The PDK used here is ASAP7 with modified .lib files: the timing, capacitance and power values were changed, while the .lef, .gds and wire RC files are unchanged. All results below are for the modified .lib, and differ from what the original PDK gives.

File: src/rtl/conv_enc_framer_2a8.sv
// Rate-1/2, K=4 convolutional encoder with framing: FRAME_LEN data bits
// followed by 3 zero tail bits that return the trellis to state 0.
module conv_enc_framer_2a8 #(
  parameter int unsigned FRAME_LEN = 256,
  parameter logic [3:0]  G0        = 4'b1111,
  parameter logic [3:0]  G1        = 4'b1101
) (
  input  logic        clk,
  input  logic        rst,
  input  logic        encoder_i,
  input  logic        enable_encoder_i,
  output logic        in_ready_o,
  output logic [1:0]  enc_o,
  output logic        enc_valid_o,
  output logic        frame_start_o,
  output logic        frame_end_o,
  output logic [15:0] word_ct
);

  typedef enum logic [1:0] {
    ST_IDLE = 2'd0,
    ST_DATA = 2'd1,
    ST_TAIL = 2'd2
  } state_t;

  localparam logic [15:0] LAST_CNT = 16'(FRAME_LEN - 1);

  state_t      r_state;
  state_t      w_state_next;
  logic [2:0]  r_sr;
  logic [2:0]  w_sr_next;
  logic [15:0] r_bit_cnt;
  logic [15:0] w_bit_cnt_next;
  logic [1:0]  r_tail_cnt;
  logic [1:0]  w_tail_cnt_next;
  logic        r_in_ready;
  logic [1:0]  r_enc;
  logic        r_valid;
  logic        r_start;
  logic        r_end;
  logic [15:0] r_word_ct;

  logic        w_fire;
  logic        w_d;
  logic [3:0]  w_v;
  logic [1:0]  w_cw;
  logic        w_emit;
  logic        w_start;
  logic        w_end;

  // Tail cycles encode a forced zero regardless of the input pins.
  always_comb begin
    w_fire = enable_encoder_i && r_in_ready && (r_state != ST_TAIL);
    w_d    = (r_state == ST_TAIL) ? 1'b0 : encoder_i;
    w_v    = {w_d, r_sr};
    w_cw   = {^(w_v & G1), ^(w_v & G0)};
  end

  always_comb begin
    w_state_next    = r_state;
    w_sr_next       = r_sr;
    w_bit_cnt_next  = r_bit_cnt;
    w_tail_cnt_next = r_tail_cnt;
    w_emit          = 1'b0;
    w_start         = 1'b0;
    w_end           = 1'b0;
    case (r_state)
      ST_IDLE: begin
        if (w_fire) begin
          w_emit         = 1'b1;
          w_start        = 1'b1;
          w_sr_next      = {w_d, r_sr[2:1]};
          w_bit_cnt_next = 16'd1;
          w_state_next   = ST_DATA;
        end
      end
      ST_DATA: begin
        if (w_fire) begin
          w_emit    = 1'b1;
          w_sr_next = {w_d, r_sr[2:1]};
          if (r_bit_cnt == LAST_CNT) begin
            w_tail_cnt_next = 2'd0;
            w_state_next    = ST_TAIL;
          end else begin
            w_bit_cnt_next = r_bit_cnt + 16'd1;
          end
        end
      end
      ST_TAIL: begin
        w_emit    = 1'b1;
        w_sr_next = {w_d, r_sr[2:1]};
        if (r_tail_cnt == 2'd2) begin
          w_end          = 1'b1;
          w_sr_next      = 3'b000;
          w_bit_cnt_next = 16'd0;
          w_state_next   = ST_IDLE;
        end else begin
          w_tail_cnt_next = r_tail_cnt + 2'd1;
        end
      end
      default: begin
        w_sr_next      = 3'b000;
        w_bit_cnt_next = 16'd0;
        w_state_next   = ST_IDLE;
      end
    endcase
  end

  always_ff @(posedge clk or negedge rst) begin
    if (!rst) begin
      r_state    <= ST_IDLE;
      r_sr       <= 3'b000;
      r_bit_cnt  <= 16'd0;
      r_tail_cnt <= 2'd0;
      r_in_ready <= 1'b0;
      r_enc      <= 2'b00;
      r_valid    <= 1'b0;
      r_start    <= 1'b0;
      r_end      <= 1'b0;
      r_word_ct  <= 16'd0;
    end else begin
      r_state    <= w_state_next;
      r_sr       <= w_sr_next;
      r_bit_cnt  <= w_bit_cnt_next;
      r_tail_cnt <= w_tail_cnt_next;
      // Ready tracks the next state so a new frame can start with no gap.
      r_in_ready <= (w_state_next != ST_TAIL);
      if (w_emit) begin
        r_enc <= w_cw;
      end
      r_valid <= w_emit;
      r_start <= w_start;
      r_end   <= w_end;
      if (w_end) begin
        r_word_ct <= r_word_ct + 16'd1;
      end
    end
  end

  assign in_ready_o    = r_in_ready;
  assign enc_o         = r_enc;
  assign enc_valid_o   = r_valid;
  assign frame_start_o = r_start;
  assign frame_end_o   = r_end;
  assign word_ct       = r_word_ct;

endmodule

File: config.mk
export PLATFORM = asap7
export DESIGN_NAME = conv_enc_framer_2a8
export DESIGN_NICKNAME = d
export VERILOG_FILES = /design/src/rtl/conv_enc_framer_2a8.sv
export SDC_FILE = /design/constraint.sdc
export NUM_CORES = 1
export LEC_CHECK = 0
export BC_NLDM_LIB_FILES = /design/modified/asap7sc7p5t_AO_RVT_FF_nldm_211120.lib /design/modified/asap7sc7p5t_INVBUF_RVT_FF_nldm_220122.lib /design/modified/asap7sc7p5t_OA_RVT_FF_nldm_211120.lib /design/modified/asap7sc7p5t_SIMPLE_RVT_FF_nldm_211120.lib /design/modified/asap7sc7p5t_SEQ_RVT_FF_nldm_220123.lib
export BUFFER_PORTS_ARGS = -buffer_cell BUFx4_ASAP7_75t_R
export CAP_MARGIN = 15
export CORE_ASPECT_RATIO = 1.25
export CORE_MARGIN = 0.75
export CORE_UTILIZATION = 40
export CORNER = BC
export DETAILED_ROUTE_END_ITERATION = 10
export GPL_TIMING_DRIVEN = 0
export HOLD_SLACK_MARGIN = 3.0
export PLACE_DENSITY_LB_ADDON = 0.15
export SYNTH_ARGS = -nofsm -noshare
export SYNTH_HDL_FRONTEND = slang
export SYNTH_SLANG_ARGS = --single-unit
File: constraint.sdc
# times in ps, capacitances in fF
create_clock -name clk -period 650 [get_ports clk]
set_input_delay 32.5 -clock clk [delete_from_list [all_inputs] [get_ports clk]]
set_output_delay 32.5 -clock clk [all_outputs]
set_load 0.5 [all_outputs]
File: asap7_excerpts/config.mk
# From asap7/config.mk (excerpt)
# A value set with ?= is a default, which the design's own settings replace.
export DONT_USE_CELLS          = *x1p*_ASAP7* *xp*_ASAP7*
export DONT_USE_CELLS          += SDF* ICG*
export MIN_ROUTING_LAYER       ?= M2
export MIN_CLK_ROUTING_LAYER   ?= M4
export MAX_ROUTING_LAYER       ?= M7
File: asap7_excerpts/tech.lef
# From asap7/lef/asap7_tech_1x_201209.lef (excerpt)
LAYER M1
  TYPE ROUTING ;
  DIRECTION VERTICAL ;
  PITCH 0.036 ;
  WIDTH 0.018 ;
END M1
LAYER M2
  TYPE ROUTING ;
  DIRECTION HORIZONTAL ;
  WIDTH 0.018 ;
  PITCH 0.045 0.036 ;
END M2
LAYER M3
  TYPE ROUTING ;
  DIRECTION VERTICAL ;
  PITCH 0.036 ;
  WIDTH 0.018 ;
END M3
LAYER M4
  TYPE ROUTING ;
  DIRECTION HORIZONTAL ;
  PITCH 0.048 ;
  WIDTH 0.024 ;
END M4
LAYER M5
  TYPE ROUTING ;
  DIRECTION VERTICAL ;
  PITCH 0.048 ;
  WIDTH 0.024 ;
END M5
LAYER M6
  TYPE ROUTING ;
  DIRECTION HORIZONTAL ;
  PITCH 0.064 ;
  WIDTH 0.032 ;
END M6
LAYER M7
  TYPE ROUTING ;
  DIRECTION VERTICAL ;
  PITCH 0.064 ;
  WIDTH 0.032 ;
  TYPE ROUTING ;
  DIRECTION VERTICAL ;
END M7
# From asap7/lef/asap7sc7p5t_28_R_1x_220121a.lef (excerpt)
SITE asap7sc7p5t
  CLASS CORE ;
  SIZE 0.054 BY 0.270 ;
END asap7sc7p5t
File: asap7_excerpts/setRC.tcl
# From asap7/setRC.tcl (excerpt)
# kohm/um and fF/um, for estimates until the routed wires are extracted.
set_layer_rc -layer M2 -resistance 4.62311E-02 -capacitance 1.84542E-01
set_layer_rc -layer M3 -resistance 3.63251E-02 -capacitance 1.53955E-01
set_layer_rc -layer M4 -resistance 2.03083E-02 -capacitance 1.89434E-01
set_layer_rc -layer M5 -resistance 1.93005E-02 -capacitance 1.71593E-01
set_layer_rc -layer M6 -resistance 1.18619E-02 -capacitance 1.76146E-01
set_layer_rc -layer M7 -resistance 1.25311E-02 -capacitance 1.47030E-01
set_wire_rc -signal -resistance 3.23151E-02 -capacitance 1.73323E-01
set_wire_rc -clock -resistance 5.13971E-02 -capacitance 1.44549E-01
File: asap7_excerpts/modified/cells.lib
/* Modified .lib (not the original ASAP7 values) */
/* An excerpt, not the whole library; the values are the modified ones that the flow read. Cells:
   for some kinds of gate, the type with the most instances after synthesis (run 1). Some cells of
   the worst setup path after layout (run 1) are included. Some of that path's arcs have their delay
   table, with only the index points near the path's slews and loads. Where several tables fit an
   arc's edges, the slowest sets its delay; tables that set no delay on this path are left out. The
   other tables are samples, cut to their first index points. Units and nominal conditions, the same
   in each file, are given once. Everything else is left out. */
/* /design/modified/asap7sc7p5t_AO_RVT_FF_nldm_211120.lib (modified) */
library (asap7sc7p5t_AO_RVT_FF_nldm_211120) {
  delay_model : table_lookup;
  capacitive_load_unit (1,ff);
  leakage_power_unit : "1pW";
  time_unit : "1ps";
  voltage_unit : "1V";
  nom_voltage : 0.77;
  lu_table_template (delay_template_7x7_x1) {
    variable_1 : input_net_transition;
    variable_2 : total_output_net_capacitance;
  }
  cell (AO21x1_ASAP7_75t_R) {
    area : 0.08748;
    leakage_power () {
      value : 63.1516;
    }
    pin (Y) {
      direction : output;
      function : "(A1 * A2) + (B)";
      max_capacitance : 46.08;
    }
    pin (A1) {
      direction : input;
      capacitance : 0.706809;
      rise_capacitance : 0.706809;
      fall_capacitance : 0.697221;
    }
    pin (A2) {
      direction : input;
      capacitance : 0.722957;
      rise_capacitance : 0.722957;
      fall_capacitance : 0.722761;
    }
    pin (B) {
      direction : input;
      capacitance : 0.723288;
      rise_capacitance : 0.714573;
      fall_capacitance : 0.723288;
    }
  }
  cell (AO32x1_ASAP7_75t_R) {
    area : 0.11664;
    pin (Y) {
      direction : output;
      function : "(A1 * A2 * A3) + (B1 * B2)";
      max_capacitance : 46.08;
      timing () {
        related_pin : "A2";
        timing_sense : positive_unate;
        timing_type : combinational;
        when : "(A1 * A3 * !B1 * !B2)";
        cell_rise (delay_template_7x7_x1) {
          index_1 ("20, 40");
          index_2 ("0.72, 1.44, 2.88");
          values ( \
            "33.4926, 37.7691, 45.1582", \
            "38.4281, 42.7888, 50.2905" \
          );
        }
      }
    }
    pin (A1) {
      direction : input;
      capacitance : 0.633764;
      rise_capacitance : 0.628178;
      fall_capacitance : 0.633764;
    }
    pin (A2) {
      direction : input;
      capacitance : 0.5355;
      rise_capacitance : 0.5355;
      fall_capacitance : 0.531682;
    }
    pin (A3) {
      direction : input;
      capacitance : 0.589891;
      rise_capacitance : 0.589891;
      fall_capacitance : 0.585768;
    }
    pin (B1) {
      direction : input;
      capacitance : 0.553936;
      rise_capacitance : 0.553081;
      fall_capacitance : 0.553936;
    }
    pin (B2) {
      direction : input;
      capacitance : 0.505121;
      rise_capacitance : 0.505121;
      fall_capacitance : 0.499269;
    }
  }
}
/* /design/modified/asap7sc7p5t_INVBUF_RVT_FF_nldm_220122.lib (modified) */
library (asap7sc7p5t_INVBUF_RVT_FF_nldm_211120) {
  lu_table_template (delay_template_7x7_x1) {
    variable_1 : input_net_transition;
    variable_2 : total_output_net_capacitance;
  }
  cell (BUFx3_ASAP7_75t_R) {
    area : 0.08748;
    leakage_power () {
      value : 165.691;
    }
    pin (Y) {
      direction : output;
      function : "A";
      max_capacitance : 92.16;
    }
    pin (A) {
      direction : input;
      capacitance : 0.769799;
      rise_capacitance : 0.769636;
      fall_capacitance : 0.769799;
    }
  }
  cell (BUFx6f_ASAP7_75t_R) {
    area : 0.1458;
    pin (Y) {
      direction : output;
      function : "A";
      max_capacitance : 184.32;
      timing () {
        related_pin : "A";
        timing_sense : positive_unate;
        timing_type : combinational;
        cell_fall (delay_template_7x7_x1) {
          index_1 ("10, 20, 40");
          index_2 ("2.88, 5.76, 11.52");
          values ( \
            "23.3889, 26.2222, 31.0538", \
            "28.771, 31.6482, 36.3912", \
            "36.4957, 39.5325, 44.4955" \
          );
        }
      }
    }
    pin (A) {
      direction : input;
      capacitance : 1.47981;
      rise_capacitance : 1.47981;
      fall_capacitance : 1.47588;
    }
  }
  cell (INVx1_ASAP7_75t_R) {
    area : 0.04374;
    leakage_power () {
      value : 29.3546;
    }
    pin (Y) {
      direction : output;
      function : "!A";
      max_capacitance : 46.08;
      timing () {
        related_pin : "A";
        timing_sense : negative_unate;
        timing_type : combinational;
        cell_rise (delay_template_7x7_x1) {
          index_1 ("5, 10, 20");
          index_2 ("0.72, 1.44");
          values ( \
            "9.98724, 13.7847", \
            "12.8294, 17.0185", \
            "16.8515, 22.4159" \
          );
        }
      }
    }
    pin (A) {
      direction : input;
      capacitance : 0.690553;
      rise_capacitance : 0.690515;
      fall_capacitance : 0.690553;
    }
  }
}
/* /design/modified/asap7sc7p5t_OA_RVT_FF_nldm_211120.lib (modified) */
library (asap7sc7p5t_OA_RVT_FF_nldm_211120) {
  lu_table_template (delay_template_7x7_x1) {
    variable_1 : input_net_transition;
    variable_2 : total_output_net_capacitance;
  }
  cell (OA211x2_ASAP7_75t_R) {
    area : 0.11664;
    pin (Y) {
      direction : output;
      function : "(A1 * B * C) + (A2 * B * C)";
      max_capacitance : 92.16;
      timing () {
        related_pin : "C";
        timing_sense : positive_unate;
        timing_type : combinational;
        when : "(A1 * A2 * B)";
        cell_fall (delay_template_7x7_x1) {
          index_1 ("20, 40, 80");
          index_2 ("2.88, 5.76");
          values ( \
            "64.5167, 73.0491", \
            "77.6456, 86.1536", \
            "100.301, 109.172" \
          );
        }
      }
    }
    pin (A1) {
      direction : input;
      capacitance : 0.698104;
      rise_capacitance : 0.692264;
      fall_capacitance : 0.698104;
    }
    pin (A2) {
      direction : input;
      capacitance : 0.735841;
      rise_capacitance : 0.735386;
      fall_capacitance : 0.735841;
    }
    pin (B) {
      direction : input;
      capacitance : 0.563752;
      rise_capacitance : 0.563752;
      fall_capacitance : 0.555075;
    }
    pin (C) {
      direction : input;
      capacitance : 0.576967;
      rise_capacitance : 0.576967;
      fall_capacitance : 0.566493;
    }
  }
  cell (OA21x2_ASAP7_75t_R) {
    area : 0.10206;
    leakage_power () {
      value : 91.1626;
    }
    pin (Y) {
      direction : output;
      function : "(A1 * B) + (A2 * B)";
      max_capacitance : 92.16;
    }
    pin (A1) {
      direction : input;
      capacitance : 0.797681;
      rise_capacitance : 0.787055;
      fall_capacitance : 0.797681;
    }
    pin (A2) {
      direction : input;
      capacitance : 0.836552;
      rise_capacitance : 0.836552;
      fall_capacitance : 0.836463;
    }
    pin (B) {
      direction : input;
      capacitance : 0.820854;
      rise_capacitance : 0.820854;
      fall_capacitance : 0.811735;
    }
  }
}
/* /design/modified/asap7sc7p5t_SIMPLE_RVT_FF_nldm_211120.lib (modified) */
library (asap7sc7p5t_SIMPLE_RVT_FF_nldm_250407) {
  lu_table_template (delay_template_7x7) {
    variable_1 : input_net_transition;
    variable_2 : total_output_net_capacitance;
  }
  power_lut_template (power_template_7x7) {
    variable_1 : input_transition_time;
    variable_2 : total_output_net_capacitance;
  }
  cell (AND2x2_ASAP7_75t_R) {
    area : 0.08748;
    cell_leakage_power : 83.1644;
    leakage_power () {
      value : 83.1644;
    }
    pin (Y) {
      direction : output;
      function : "(A * B)";
      max_capacitance : 92.16;
      timing () {
        related_pin : "A";
        timing_sense : positive_unate;
        timing_type : combinational;
        cell_rise (delay_template_7x7) {
          index_1 ("5, 10");
          index_2 ("1.44, 2.88, 5.76");
          values ( \
            "18.4713, 21.6342, 27.0901", \
            "19.7043, 22.8641, 28.3128" \
          );
        }
      }
    }
    pin (A) {
      direction : input;
      capacitance : 0.537251;
      rise_capacitance : 0.537251;
      fall_capacitance : 0.526524;
    }
    pin (B) {
      direction : input;
      capacitance : 0.54816;
      rise_capacitance : 0.547332;
      fall_capacitance : 0.54816;
    }
  }
  cell (NAND2x1_ASAP7_75t_R) {
    area : 0.08748;
    cell_leakage_power : 63.5298;
    leakage_power () {
      value : 63.5298;
    }
    pin (Y) {
      direction : output;
      function : "(!A) + (!B)";
      max_capacitance : 46.08;
      timing () {
        related_pin : "A";
        timing_sense : negative_unate;
        timing_type : combinational;
        cell_rise (delay_template_7x7) {
          index_1 ("5, 10, 20");
          index_2 ("0.72, 1.44");
          values ( \
            "8.60798, 10.8305", \
            "10.4273, 12.6631", \
            "13.6467, 16.3069" \
          );
        }
      }
    }
    pin (A) {
      direction : input;
      capacitance : 0.992662;
      rise_capacitance : 0.992662;
      fall_capacitance : 0.961685;
    }
    pin (B) {
      direction : input;
      capacitance : 0.994106;
      rise_capacitance : 0.992625;
      fall_capacitance : 0.994106;
    }
  }
  cell (NOR2x1_ASAP7_75t_R) {
    area : 0.08748;
    cell_leakage_power : 29.8174;
    leakage_power () {
      value : 29.8174;
    }
    pin (Y) {
      direction : output;
      function : "(!A * !B)";
      max_capacitance : 46.08;
    }
    pin (A) {
      direction : input;
      capacitance : 1.35091;
      rise_capacitance : 1.30541;
      fall_capacitance : 1.35091;
    }
    pin (B) {
      direction : input;
      capacitance : 1.3692;
      rise_capacitance : 1.3692;
      fall_capacitance : 1.36677;
    }
  }
  cell (NOR2x2_ASAP7_75t_R) {
    area : 0.1458;
    pin (Y) {
      direction : output;
      function : "(!A * !B)";
      max_capacitance : 92.16;
      timing () {
        related_pin : "B";
        timing_sense : negative_unate;
        timing_type : combinational;
        cell_rise (delay_template_7x7) {
          index_1 ("20, 40");
          index_2 ("5.76, 11.52");
          values ( \
            "19.3518, 28.1736", \
            "24.7338, 35.4657" \
          );
        }
      }
    }
    pin (A) {
      direction : input;
      capacitance : 2.6143;
      rise_capacitance : 2.52809;
      fall_capacitance : 2.6143;
    }
    pin (B) {
      direction : input;
      capacitance : 2.76096;
      rise_capacitance : 2.76096;
      fall_capacitance : 2.75573;
    }
  }
  cell (OR3x1_ASAP7_75t_R) {
    area : 0.08748;
    cell_leakage_power : 50.9647;
    leakage_power () {
      value : 50.9647;
    }
    pin (Y) {
      direction : output;
      function : "(A) + (B) + (C)";
      max_capacitance : 46.08;
      timing () {
        related_pin : "A";
        timing_sense : positive_unate;
        timing_type : combinational;
        cell_rise (delay_template_7x7) {
          index_1 ("5, 10");
          index_2 ("0.72, 1.44, 2.88");
          values ( \
            "11.0839, 13.3934, 17.722", \
            "12.6453, 14.9577, 19.2947" \
          );
        }
      }
      internal_power () {
        related_pin : "C";
        rise_power (power_template_7x7) {
          index_1 ("5, 10");
          index_2 ("0.72, 1.44");
          values ( \
            "0.435358, 0.449605", \
            "0.42452, 0.435849" \
          );
        }
      }
    }
    pin (A) {
      direction : input;
      capacitance : 0.660232;
      rise_capacitance : 0.660232;
      fall_capacitance : 0.658992;
    }
    pin (B) {
      direction : input;
      capacitance : 0.619319;
      rise_capacitance : 0.607475;
      fall_capacitance : 0.619319;
    }
    pin (C) {
      direction : input;
      capacitance : 0.652731;
      rise_capacitance : 0.639495;
      fall_capacitance : 0.652731;
    }
  }
  cell (TIEHIx1_ASAP7_75t_R) {
    area : 0.04374;
    cell_leakage_power : 0.761064;
    leakage_power () {
      value : 0.761064;
    }
    pin (H) {
      direction : output;
      function : "1";
    }
  }
  cell (XNOR2x2_ASAP7_75t_R) {
    area : 0.16038;
    cell_leakage_power : 118.861;
    leakage_power () {
      value : 118.861;
    }
    pin (Y) {
      direction : output;
      function : "(A * B) + (!A * !B)";
      max_capacitance : 92.16;
      timing () {
        related_pin : "A";
        timing_sense : non_unate;
        timing_type : combinational;
        cell_rise (delay_template_7x7) {
          index_1 ("5, 10, 20");
          index_2 ("1.44, 2.88");
          values ( \
            "30.6882, 34.044", \
            "32.3982, 35.762", \
            "35.3911, 38.7505" \
          );
        }
      }
      internal_power () {
        related_pin : "B";
        rise_power (power_template_7x7) {
          index_1 ("5, 10, 20");
          index_2 ("1.44, 2.88, 5.76");
          values ( \
            "1.96033, 1.99126, 2.01752", \
            "1.9416, 1.97069, 1.99855", \
            "1.93025, 1.95991, 1.98804" \
          );
        }
      }
    }
    pin (A) {
      direction : input;
      capacitance : 1.14717;
      rise_capacitance : 1.14038;
      fall_capacitance : 1.14717;
    }
    pin (B) {
      direction : input;
      capacitance : 1.0752;
      rise_capacitance : 1.0752;
      fall_capacitance : 0.97331;
    }
  }
}
/* /design/modified/asap7sc7p5t_SEQ_RVT_FF_nldm_220123.lib (modified) */
library (asap7sc7p5t_SEQ_RVT_FF_nldm_220123) {
  lu_table_template (delay_template_7x7) {
    variable_1 : input_net_transition;
    variable_2 : total_output_net_capacitance;
  }
  power_lut_template (passive_power_template_7x1) {
    variable_1 : input_transition_time;
  }
  cell (DFFASRHQNx1_ASAP7_75t_R) {
    area : 0.37908;
    leakage_power () {
      value : 184.951;
    }
    pin (QN) {
      direction : output;
      function : "IQN";
      max_capacitance : 46.08;
      timing () {
        related_pin : "CLK";
        timing_sense : non_unate;
        timing_type : rising_edge;
        cell_fall (delay_template_7x7) {
          index_1 ("40, 80");
          index_2 ("2.88, 5.76, 11.52");
          values ( \
            "59.6556, 70.0654, 86.8508", \
            "65.6084, 76.0134, 92.8167" \
          );
        }
      }
    }
    pin (CLK) {
      direction : input;
      capacitance : 0.679255;
      rise_capacitance : 0.679255;
      fall_capacitance : 0.678993;
      internal_power () {
        when : "(!D * !RESETN * !SETN * !QN)";
        rise_power (passive_power_template_7x1) {
          index_1 ("5, 10");
          values ( \
            "0.531855, 0.524159" \
          );
        }
      }
    }
    pin (D) {
      direction : input;
      capacitance : 0.841629;
      rise_capacitance : 0.841629;
      fall_capacitance : 0.83769;
    }
    pin (RESETN) {
      direction : input;
      capacitance : 1.08393;
      rise_capacitance : 1.08393;
      fall_capacitance : 1.08041;
    }
    pin (SETN) {
      direction : input;
      capacitance : 1.57202;
      rise_capacitance : 1.56885;
      fall_capacitance : 1.57202;
    }
    ff (IQN,IQNN) {
      clear : "!SETN";
      clocked_on : "CLK";
      next_state : "!D";
      preset : "!RESETN";
    }
  }
}
# results with the modified .lib
Cells and area after synthesis (run 1), for the excerpt's cell types
cells by type
  cell              number  area (sq um)
  DFFASRHQNx1       45      17.059
  INVx1             38      1.662
  OR3x1             20      1.750
  XNOR2x2           16      2.566
  NOR2x1            16      1.400
  AND2x2            11      0.962
  OA21x2            9       0.919
  AO21x1            8       0.700
  NAND2x1           6       0.525
  OA211x2           4       0.467
  BUFx3             4       0.350
  AO32x1            2       0.233
  BUFx6f            1       0.146
  NOR2x2            1       0.146
  TIEHIx1           1       0.044
  other types (16)  57      6.109
  all cells         239     35.036

Cell delays on the worst setup path of the routed design (run 1)
With extracted wires. A load is pins plus wire; the timer also models wire resistance, so a delay can differ from the table's value at that load.

start of the path
  path kind = flip-flop to flip-flop
  clock arrival at the launching flip-flop = 82.7 ps

arcs
  cell         pins     transitions  input wire delay (ps)  input slew (ps)  fanout  output load (fF)  arc delay (ps)  output arrival (ps)
  DFFASRHQNx1  CLK->QN  rise->fall   0.0                    68.3             8       7.42              78.5            161.3
  OA211x2      C->Y     fall->fall   0.6                    54.9             4       4.48              90.6            252.5
  AO21x2       B->Y     fall->fall   0.6                    37.4             4       3.89              48.4            301.6
  BUFx6f       A->Y     fall->fall   0.8                    25.7             10      10.37             37.4            339.7
  NOR2x2       B->Y     fall->rise   0.8                    23.4             5       6.18              20.6            361.1
  AO32x1       A2->Y    rise->rise   0.4                    30.8             1       0.95              37.5            399.1

end of the path
  data arrival time = 399.1 ps
  data required time = 716.5 ps
  slack = 317.4 ps

# results with the modified .lib
==> results of run 1 <==
-- cell usage in the layout (no fill, tap or decap), drive strengths merged --
cell type / instances
AO22: 1
AO221: 5
AND5: 1
CKINVDC: 1
OR3: 20
AND3: 11
NOR2: 17
INV: 42
TIEHI: 45
AND4: 6
NAND2: 6
AO21: 9
BUF: 40
AO32: 2
OA211: 4
XNOR2: 16
OR2: 3
OA21: 9
OR4: 14
DFFASRHQN: 45
OAI21: 4
OAI22: 2
AOI22: 2
AND2: 12
OR5: 1
AOI211: 1
-- routing by layer --
layer | vias to the layer above | global-route usage | routed length [µm]
M2 | 1333 | 0.136 | 216
M4 | 17 | 0.0213 | 37
M6 | 0 | 0 | 0
M3 | 92 | 0.143 | 310
M5 | 0 | 0.0189 | 15
M1 | 921 | - | -
M7 | - | 0 | 0
-- area by class of cell --
cell class,instances,area [µm²]
tie,45,1.97
timing repair buffer,28,2.77
tap,76,2.22
clock buffer,5,0.365
clock inverter,3,0.525
buffer,7,0.642
multi-input combinational,146,15.5
fill,482,42.5
sequential,45,17.1
inverter,40,1.78
-- repair_timing --
action / 4_1_cts / 5_1_grt
hold buffers: 3 / 0
setup buffers: 0 / 0
endpoints found under the hold margin: 49 / 0
-- registers in the layout (all words and copies together) (netlist names) --
signal,count
frame_start_o,1
frame_end_o,1
r_bit_cnt,16
r_sr,3
r_tail_cnt,2
r_state,2
word_ct,16
enc_valid_o,1
in_ready_o,1
enc_o,2
-- per-stage QoR --
stage          total power, mW  hold slack, ps   util  area, µm²  instances
2_1_floorplan            0.208            14.2      -       37.0        283
3_3_place_gp             0.221            53.0  0.489       41.7        384
3_5_place_dp             0.222            52.6  0.489       41.7        384
4_1_cts                  0.298            8.76  0.502       42.8        395
5_1_grt                  0.305            8.15  0.502       42.8        395
6_report                 0.295            8.24  0.502       42.8        395
-- report_power, final --
| part | internal, mW | leakage (nW) | total (mW) | switching [mW] |
|---|---|---|---|---|
| registers | 0.137 | 4.67 | 0.150 | 0.0125 |
| logic | 0.0415 | 14.6 | 0.0710 | 0.0294 |
| clock network | 0.0276 | 0.498 | 0.0745 | 0.0469 |
-- final timing paths --
| check | to | slack [ps] | depth (start not counted) |
|---|---|---|---|
| max in group asynchronous | r_bit_cnt[3]$_DFFE_PN0P_ | 597 | 2 |
| setup / recovery | r_bit_cnt[3]$_DFFE_PN0P_ | 317 | 5 |
| min in group clk | r_sr[2]$_DFFE_PN0P_ | 21 | 3 |
| hold reg to reg | r_bit_cnt[7]$_DFFE_PN0P_ | 53 | 1 |
| hold / removal | word_ct[7]$_DFFE_PN0P_ | 8 | 2 |
| setup reg to reg | r_bit_cnt[3]$_DFFE_PN0P_ | 317 | 5 |
-- worst max-delay path: stages, from the launching register on --
cell         delay [ps]
DFFASRHQNx1          79
OA211x2              91
AO21x2               48
BUFx6f               37
NOR2x2               21
AO32x1               38
-- logic make-up after synthesis --
| family | count (synthesis) | share of synthesized area |
|---|---|---|
| compound gates | 39 | 0.129 |
| buf+inv | 47 | 0.0691 |
| xor+xnor | 16 | 0.0732 |
| flops | 45 | 0.487 |
| simple gates | 91 | 0.241 |
| other cells | 1 | 0.00125 |
==> flow_metrics.py, run 1 <==
metrics = {
    "detailed_routing": {
        "num_vias": 2363,
        "viasPerCell": 5.98,
        "wl_per_cell_um": 1.47,
        "drtIter0Drc": 49,
        "ant_nets": 0,
        "drc": 0,
        "first_pass_iters": 2,
        "wl_um": 579,
    },
    "sta": {
        "setup_viol": 0,
        "setup_slack_ps": 317,
        "skew_ps": 9.84,
        "maxSlewHeadroom": 0.462,
        "finalSetupTns_ps": 0,
        "rsz0062_at_grt": "false",
        "max_freq_mhz": 3010,
        "slew_viol_final": 0,
        "period_share": 0.512,
        "final_hold_viol_count": 0,
        "worstMarginPinSlew_ps": 172,
        "period_minus_slack_ps": 333,
    },
    "critical_path": {
        "rr_startpoint": "r_state[0]$_DFF_PN0_",
        "critPathMaxFanout": 10,
        "path_class": "reg2reg",
        "crit_path_start_kind": "flop",
        "cp.arrival_ps": 399,
        "worst_ep_required_time_ps": 717,
        "end_kind": "flop",
        "startpoint": "r_state[0]$_DFF_PN0_",
    },
    "clocking": {
        "cts_tree": "built",
        "htree_levels": 2,
        "cts.repair.resized": 0,
        "clkLatencyLatePin_ps": 85,
        "root_buffer": "BUFx2",
        "cts_buffers": 5,
        "cts_sinks": 45,
        "cts_buffer_depth": 2,
        "clk_pin_slew_ps": 73,
    },
    "yosys": {
        "synth_area_leaders": "DFFASRHQNx1 49%, XNOR2x2 7.3%, OR3x1 5.0%",
        "synth_async_sr_flop_share": 1.00,
        "ys_top_cells_by_count": "45 x DFFASRHQNx1, 38 x INVx1, 20 x OR3x1",
        "synth_ff_type": "DFFASRHQNx1",
        "synth.avg_cell_area_um2": 0.147,
        "netlist_area_um2": 35.0,
        "synth_top_area_share": 0.487,
        "ys_seq_area_frac": 0.487,
        "synth_top_area_cell": "DFFASRHQNx1",
        "yosys_warnings": 1,
        "synthCells": 239,
        "ys_ff_latch": 45,
        "ys_types": 31,
        "synth.most_common_cell": "DFFASRHQNx1",
    },
    "floorplan": {
        "placementRows": 38,
        "initial_utilization": 0.411,
        "core_area_um2": 85.3,
        "die_h_um": 12.0,
        "die_w_um": 9.87,
        "dieArea_um2": 118,
        "io_pins": 26,
    },
    "layout": {
        "synthToLayoutAreaGrowth_pct": 22.3,
        "diodes": 0,
        "fin_nets": 322,
        "layout-drive-gt1-share": 0.288,
    },
    "grt": {
        "grt_pass1_vias": 2205,
        "grt_pass1_wl_um": 995,
        "grt_util_all_layers": 0.0657,
        "grt.overflow.total": 0,
        "grt_start_max_net_pins": 46,
    },
    "placed_design": {
        "gp_congestion": 0.529,
        "place_ws_ps": 329,
        "dpl.hpwl_um": 416,
        "io_buffers": 25,
    },
    "min_path": {
        "min_path_type": "in2async",
    },
    "flow_run": {
        "drv_cap": 0,
    },
    "status": {
        "status": "finished, final reports clean",
    },
    "power": {
        "cellPowerDensity_nw_per_um2": 6890,
        "p_leak_nw": 19.8,
        "ir_drop_mv": 1.85,
    },
}
No activity file was read; power rests on OpenSTA's default activity.
==> run 2: changes to the inputs <==
Settings changed: ABC_AREA set to 1.
Clock period 650 ps to 350 ps, I/O delays scaled along.
# results with the modified .lib
==> flow_metrics.py, run 2 <==
metrics = {
    "status": {
        "status": "finished, final reports clean",
    },
    "min_path": {
        "whs_path_depth": 5,
        "min_path_type": "in2reg",
        "worstHoldStart": "enable_encoder_i",
        "hold_end": "r_state[1]$_DFF_PN0_",
    },
    "layout": {
        "final_cell_mix": "88 x NAND2x1, 45 x DFFASRHQNx1, 45 x TIEHIx1",
        "layout_commonest_cell": "NAND2x1",
        "fin_nets": 401,
        "layout-drive-gt1-share": 0.219,
        "stdcell_count": 481,
        "synthToLayoutAreaGrowth_pct": 18.2,
        "diodes": 0,
    },
    "yosys": {
        "synth_async_sr_flop_share": 1.00,
        "synth-xor-area-share": 0.0706,
        "synth.most_common_cell": "NAND2x1",
        "ys_types": 30,
        "synth-compound-area-share": 0.0363,
        "netlist_area_um2": 43.4,
        "ys_top_cells_by_count": "88 x NAND2x1, 45 x DFFASRHQNx1, 44 x INVx1",
        "synth_ff_type": "DFFASRHQNx1",
        "synth.avg_cell_area_um2": 0.137,
        "synth_area_leaders": "DFFASRHQNx1 39%, NAND2x1 18%, NAND3x1 7.4%",
        "synth_top_area_share": 0.393,
        "synth_comb_area_leader": "simple AND/OR/NAND/NOR gates",
        "ys_ff_latch": 45,
        "yosys.area_share.adder": 0,
        "synth-simple-area-share": 0.431,
        "yosys_warnings": 1,
        "synth_top_area_cell": "DFFASRHQNx1",
        "ys_seq_area_frac": 0.393,
        "synthCells": 317,
    },
    "power": {
        "pwr-share-clk": 0.303,
        "cellPowerDensity_nw_per_um2": 9640,
        "p_comb_frac": 0.213,
        "ir_drop_mv": 3.68,
        "p_leak_nw": 24.3,
        "p_int_mw": 0.354,
        "power_mw": 0.494,
        "power_frac_seq": 0.485,
        "swShare": 0.284,
        "switchingPower_mw": 0.140,
    },
    "sta": {
        "worstMarginPinSlew_ps": 171,
        "period_share": 0.840,
        "final_hold_viol_count": 0,
        "slew_viol_final": 0,
        "setup_viol": 0,
        "rsz0062_at_grt": "false",
        "finalSetupTns_ps": 0,
        "max_freq_mhz": 3400,
        "maxSlewHeadroom": 0.465,
        "period_minus_slack_ps": 294,
        "whs_ps": 5.02,
        "skew_ps": 5.12,
    },
    "critical_path": {
        "critPathMaxFanout": 10,
        "crit_chain": "INVx5 -> NAND2x2 -> NOR2x1 -> NOR2x1 -> BUFx4f -> AO21x1 -> NAND2x1",
        "critPathTopFamily": "buffers and inverters",
        "cp.arrival_ps": 361,
        "reg2regPathDepth": 7,
        "path_class": "reg2reg",
        "path_buf_inv": 2,
        "crit_path_start_kind": "flop",
        "rr_startpoint": "r_state[1]$_DFF_PN0_",
        "cpPeakStageDelay_ps": 74,
        "end_kind": "flop",
        "rrSetupSlack_ps": 56,
        "critPathSlowestCell": "DFFASRHQNx1",
        "worst_ep_required_time_ps": 417,
        "crit_top_cell": "NOR2x1",
        "timing.rr.end": "r_bit_cnt[4]$_DFFE_PN0P_",
    },
    "placed_design": {
        "placedCellCount": 470,
        "io_buffers": 25,
        "dpl.hpwl_um": 476,
        "gp_congestion": 0.519,
    },
    "clocking": {
        "clk_pin_slew_ps": 38,
        "cts_sinks": 45,
        "cts_hold_repair.buffers": 4,
        "cts_tree": "built",
        "htree_levels": 2,
        "cts.repair.resized": 0,
        "clkLatencyLatePin_ps": 82,
        "post-cts-setup-buffers": 0,
        "root_buffer": "BUFx4",
        "cts_buffers": 5,
        "cts_buffer_depth": 2,
    },
    "grt": {
        "grt.overflow.total": 0,
        "grt_pass1_vias": 2490,
        "grt_util_all_layers": 0.0606,
        "grt_pass1_wl_um": 1110,
        "grt_start_max_net_pins": 45,
    },
    "floorplan": {
        "dieArea_um2": 142,
        "die_h_um": 13.1,
        "core_area_um2": 105,
        "io_pins": 26,
        "initial_utilization": 0.412,
        "die_w_um": 10.8,
        "placementRows": 42,
    },
    "detailed_routing": {
        "ant_nets": 0,
        "num_vias": 2638,
        "viasPerCell": 5.48,
        "drtIter0Drc": 19,
        "drc": 0,
        "wl_um": 655,
        "wl_per_cell_um": 1.36,
        "first_pass_iters": 3,
    },
    "flow_run": {
        "drv_cap": 0,
    },
}
[run 2: changes by cell type in the layout (fill, tap and decap cells not counted), moves of 6 or more]
| cell | before | now |
|---|---|---|
| NOR2x1 | 16 | 29 |
| OA21x2 | 9 | 2 |
| XNOR2x2 | 16 | 3 |
| NAND2x1 | 6 | 88 |
| BUFx2 | 10 | 4 |
| OR3x1 | 20 | 11 |
| AND4x1 | 6 | 0 |
| NAND3x1 | 0 | 20 |
| XOR2x2 | 0 | 15 |
| INVx1 | 38 | 44 |
| OR4x1 | 14 | 5 |
[run 2: power by group through the flow]
stage	clock [mW]	combinational, mW	sequential, mW
2_1_floorplan	0	0.0859	0.245
3_3_place_gp	0	0.103	0.246
3_5_place_dp	0	0.104	0.246
4_1_cts	0.153	0.106	0.239
5_1_grt	0.158	0.110	0.240
6_report	0.150	0.105	0.239
[run 2: worst max-delay path by stage]
| stage | startpoint | endpoint | slack [ps] | cells after the start |
|---|---|---|---|---|
| finish | r_state[1]$_DFF_PN0_ | r_bit_cnt[4]$_DFFE_PN0P_ | 56 | 7 |
| global route | r_state[1]$_DFF_PN0_ | r_bit_cnt[1]$_DFFE_PN0P_ | 45 | 7 |
| CTS | r_state[1]$_DFF_PN0_ | r_bit_cnt[4]$_DFFE_PN0P_ | 54 | 7 |
| detailed placement | r_state[1]$_DFF_PN0_ | r_bit_cnt[4]$_DFFE_PN0P_ | 64 | 7 |
| global placement | r_state[1]$_DFF_PN0_ | r_bit_cnt[4]$_DFFE_PN0P_ | 64 | 7 |
| floorplan | r_state[1]$_DFF_PN0_ | r_bit_cnt[7]$_DFFE_PN0P_ | 83 | 7 |
[run 2: per-layer routing]
metal,global-route usage,wire (µm),up-vias
M1,-,-,1074
M2,0.140,269,1473
M3,0.122,338,78
M4,0.0168,34,13
M5,0.0169,12,0
M6,0,0,0
M7,0,0,-
[run 2: layout make-up]
cell class,count,area [µm²]
fill,570,54.1
multi-input combinational,218,23.3
sequential,45,17.1
timing repair buffer,29,2.84
tap,84,2.45
inverter,49,2.39
tie,45,1.97
buffer,4,0.554
clock buffer,5,0.510
clock inverter,2,0.160
[run 2: metrics by stage]
step | util | cell area, µm² | setup WS (ps)
6_report | 0.487 | 51.2 | 55.9
5_1_grt | 0.487 | 51.2 | 45.4
4_1_cts | 0.487 | 51.2 | 53.9
3_5_place_dp | 0.477 | 50.3 | 63.5
3_3_place_gp | 0.477 | 50.3 | 63.6
2_1_floorplan | - | 45.3 | 83.5
[run 2: worst reg2reg max path, stage by stage, from the launching register on]
cell	delay (ps)
DFFASRHQNx1	74
INVx5	34
NAND2x2	26
NOR2x1	18
NOR2x1	26
BUFx4f	50
AO21x1	37
NAND2x1	14
[run 2: logic make-up after synthesis]
kind of cell | after synthesis
AO/OA/AOI/OAI | 16
flip-flops | 45
other | 1
XOR/XNOR | 19
buffers and inverters | 53
AND/OR/NAND/NOR | 183
==> run 3: changes to the inputs <==
Settings changed: ABC_AREA 1 to 0.
Clock period 350 ps to 240 ps, I/O delays scaled along.
# results with the modified .lib
==> flow_metrics.py, run 3 (synthesis results as in run 1) <==
metrics = {
    "status": {
        "status": "finished, violations left",
        "failed_checks": "negative setup slack",
    },
    "critical_path": {
        "crit_path_start_kind": "flop",
        "reg2regPathDepth": 6,
        "worst_ep_required_time_ps": 305,
        "startpoint": "r_state[1]$_DFF_PN0_",
        "crit_chain": "INVx3 -> OA211x2 -> AO21x2 -> BUFx6f -> NOR2x2 -> AO32x1",
        "cpPeakStageDelay_ps": 68,
        "critPathMaxFanout": 5,
        "path_class": "reg2reg",
        "path_buf_inv": 2,
        "critPathTopFamily": "compound AO/OA/AOI/OAI gates",
        "worst-path-stages": 6,
        "critPathSlowestCell": "DFFASRHQNx1",
        "cp.arrival_ps": 359,
        "end_kind": "flop",
        "rr_startpoint": "r_state[1]$_DFF_PN0_",
    },
    "grt": {
        "grt_pass1_vias": 2372,
        "grt_start_max_net_pins": 46,
        "grt_pass1_wl_um": 1100,
        "grt.overflow.total": 0,
        "grt_util_all_layers": 0.0727,
    },
    "detailed_routing": {
        "ant_nets": 0,
        "drc": 0,
        "wl_m2_um": 229,
        "wl_m4_um": 50,
        "wl_um": 644,
        "viasPerCell": 5.90,
        "dr_wl_m3_um": 347,
        "drtIter0Drc": 54,
        "wl_per_cell_um": 1.48,
        "num_vias": 2571,
        "first_pass_iters": 4,
    },
    "clocking": {
        "clk_pin_slew_ps": 65,
        "cts_tree": "built",
        "htree_levels": 2,
        "root_buffer": "BUFx2",
        "cts_sinks": 45,
        "cts_buffer_depth": 2,
        "clkLatencyLatePin_ps": 84,
        "cts_buffers": 5,
    },
    "sta": {
        "period_share": 1.22,
        "skew_ps": 9.03,
        "slew_viol_final": 0,
        "maxSlewHeadroom": 0.674,
        "final_hold_viol_count": 0,
        "setup_slack_ps": -53.2,
        "period_minus_slack_ps": 293,
        "rsz0062_at_grt": "true",
        "max_freq_mhz": 3410,
        "finalSetupTns_ps": -1112,
        "whs_ps": 7.93,
        "worstMarginPinSlew_ps": 104,
        "setup_viol": 31,
    },
    "placed_design": {
        "placedCellCount": 384,
        "io_buffers": 25,
        "place_ws_ps": -74.4,
        "dpl.hpwl_um": 413,
        "gp_congestion": 0.542,
        "place_area_um2": 41.8,
    },
    "min_path": {
        "min_path_type": "in2reg",
        "whs_path_depth": 4,
        "worstHoldStart": "enable_encoder_i",
    },
    "layout": {
        "final_cell_mix": "45 x DFFASRHQNx1, 45 x TIEHIx1, 31 x INVx1",
        "synthToLayoutAreaGrowth_pct": 35.5,
        "fin_nets": 363,
        "diodes": 0,
        "layout-drive-gt1-share": 0.411,
        "nFillCells": 484,
        "final_core_util": 0.557,
        "stdcell_count": 436,
        "final_area_um2": 47.5,
    },
    "power": {
        "power_mw": 0.851,
        "cellPowerDensity_nw_per_um2": 17900,
        "p_leak_nw": 29.0,
        "ir_drop_mv": 4.54,
    },
    "floorplan": {
        "die_w_um": 9.87,
        "initial_utilization": 0.411,
        "core_area_um2": 85.3,
        "placementRows": 38,
        "io_pins": 26,
        "dieArea_um2": 118,
        "die_h_um": 12.0,
    },
    "flow_run": {
        "drv_cap": 0,
    },
}
## run 3: changes by cell type in the layout (fill, tap and decap cells not counted), moves of 9 or more
cell / change
BUFx3: +29
NAND3x1: -20
OR3x1: +9
NOR2x1: -15
NAND2x1: -83
XNOR2x2: +13
INVx1: -13
XOR2x2: -15
BUFx2: +10
## run 3: path summary, 6_finish.rpt
check / end / slack, ps
max: r_bit_cnt[3]$_DFFE_PN0P_ / -53
min: r_sr[1]$_DFFE_PN0P_ / 8
max reg2reg: r_bit_cnt[3]$_DFFE_PN0P_ / -53
min reg2reg: r_sr[0]$_DFFE_PN0P_ / 54
max in group asynchronous: r_bit_cnt[8]$_DFFE_PN0P_ / 180
min in group asynchronous: enc_o[0]$_DFFE_PN0P_ / 21
## run 3: final cells by class
cell class,instances,area [µm²],area share
Multi-Input combinational cell,146,16.0,0.336
Tie cell,45,1.97,0.0414
Timing Repair Buffer,71,6.91,0.146
Tap cell,76,2.22,0.0467
Sequential cell,45,17.1,0.359
Clock buffer,5,0.365,0.00768
Buffer,5,0.846,0.0178
Inverter,40,1.92,0.0405
Clock inverter,3,0.248,0.00522
## run 3: worst reg2reg max path, stage by stage, from the launching register on
cell	delay, ps
DFFASRHQNx1	68
INVx3	16
OA211x2	60
AO21x2	45
BUFx6f	37
NOR2x2	17
AO32x1	35
## run 3: per-layer routing
| metal | vias up | global-route usage | part of all wire |
|---|---|---|---|
| M3 | 132 | 0.159 | 0.54 |
| M4 | 22 | 0.0230 | 0.078 |
| M1 | 1003 | - | - |
| M7 | - | 0 | 0 |
| M5 | 0 | 0.0208 | 0.025 |
| M2 | 1414 | 0.151 | 0.36 |
| M6 | 0 | 0 | 0 |
## run 3: timing repair
action                                  4_1_cts  5_1_grt
setup buffers                                27        8
gates cloned                                  3        0
hold endpoints to repair                     51        0
hold buffers                                  8        0
endpoints found under the setup margin       34       39
pin swaps                                     9       19
## run 3: power breakdown
group / internal (mW) / total (mW) / switching [mW]
logic: 0.167 / 0.266 / 0.0991
clock network: 0.0685 / 0.188 / 0.120
registers: 0.370 / 0.397 / 0.0264
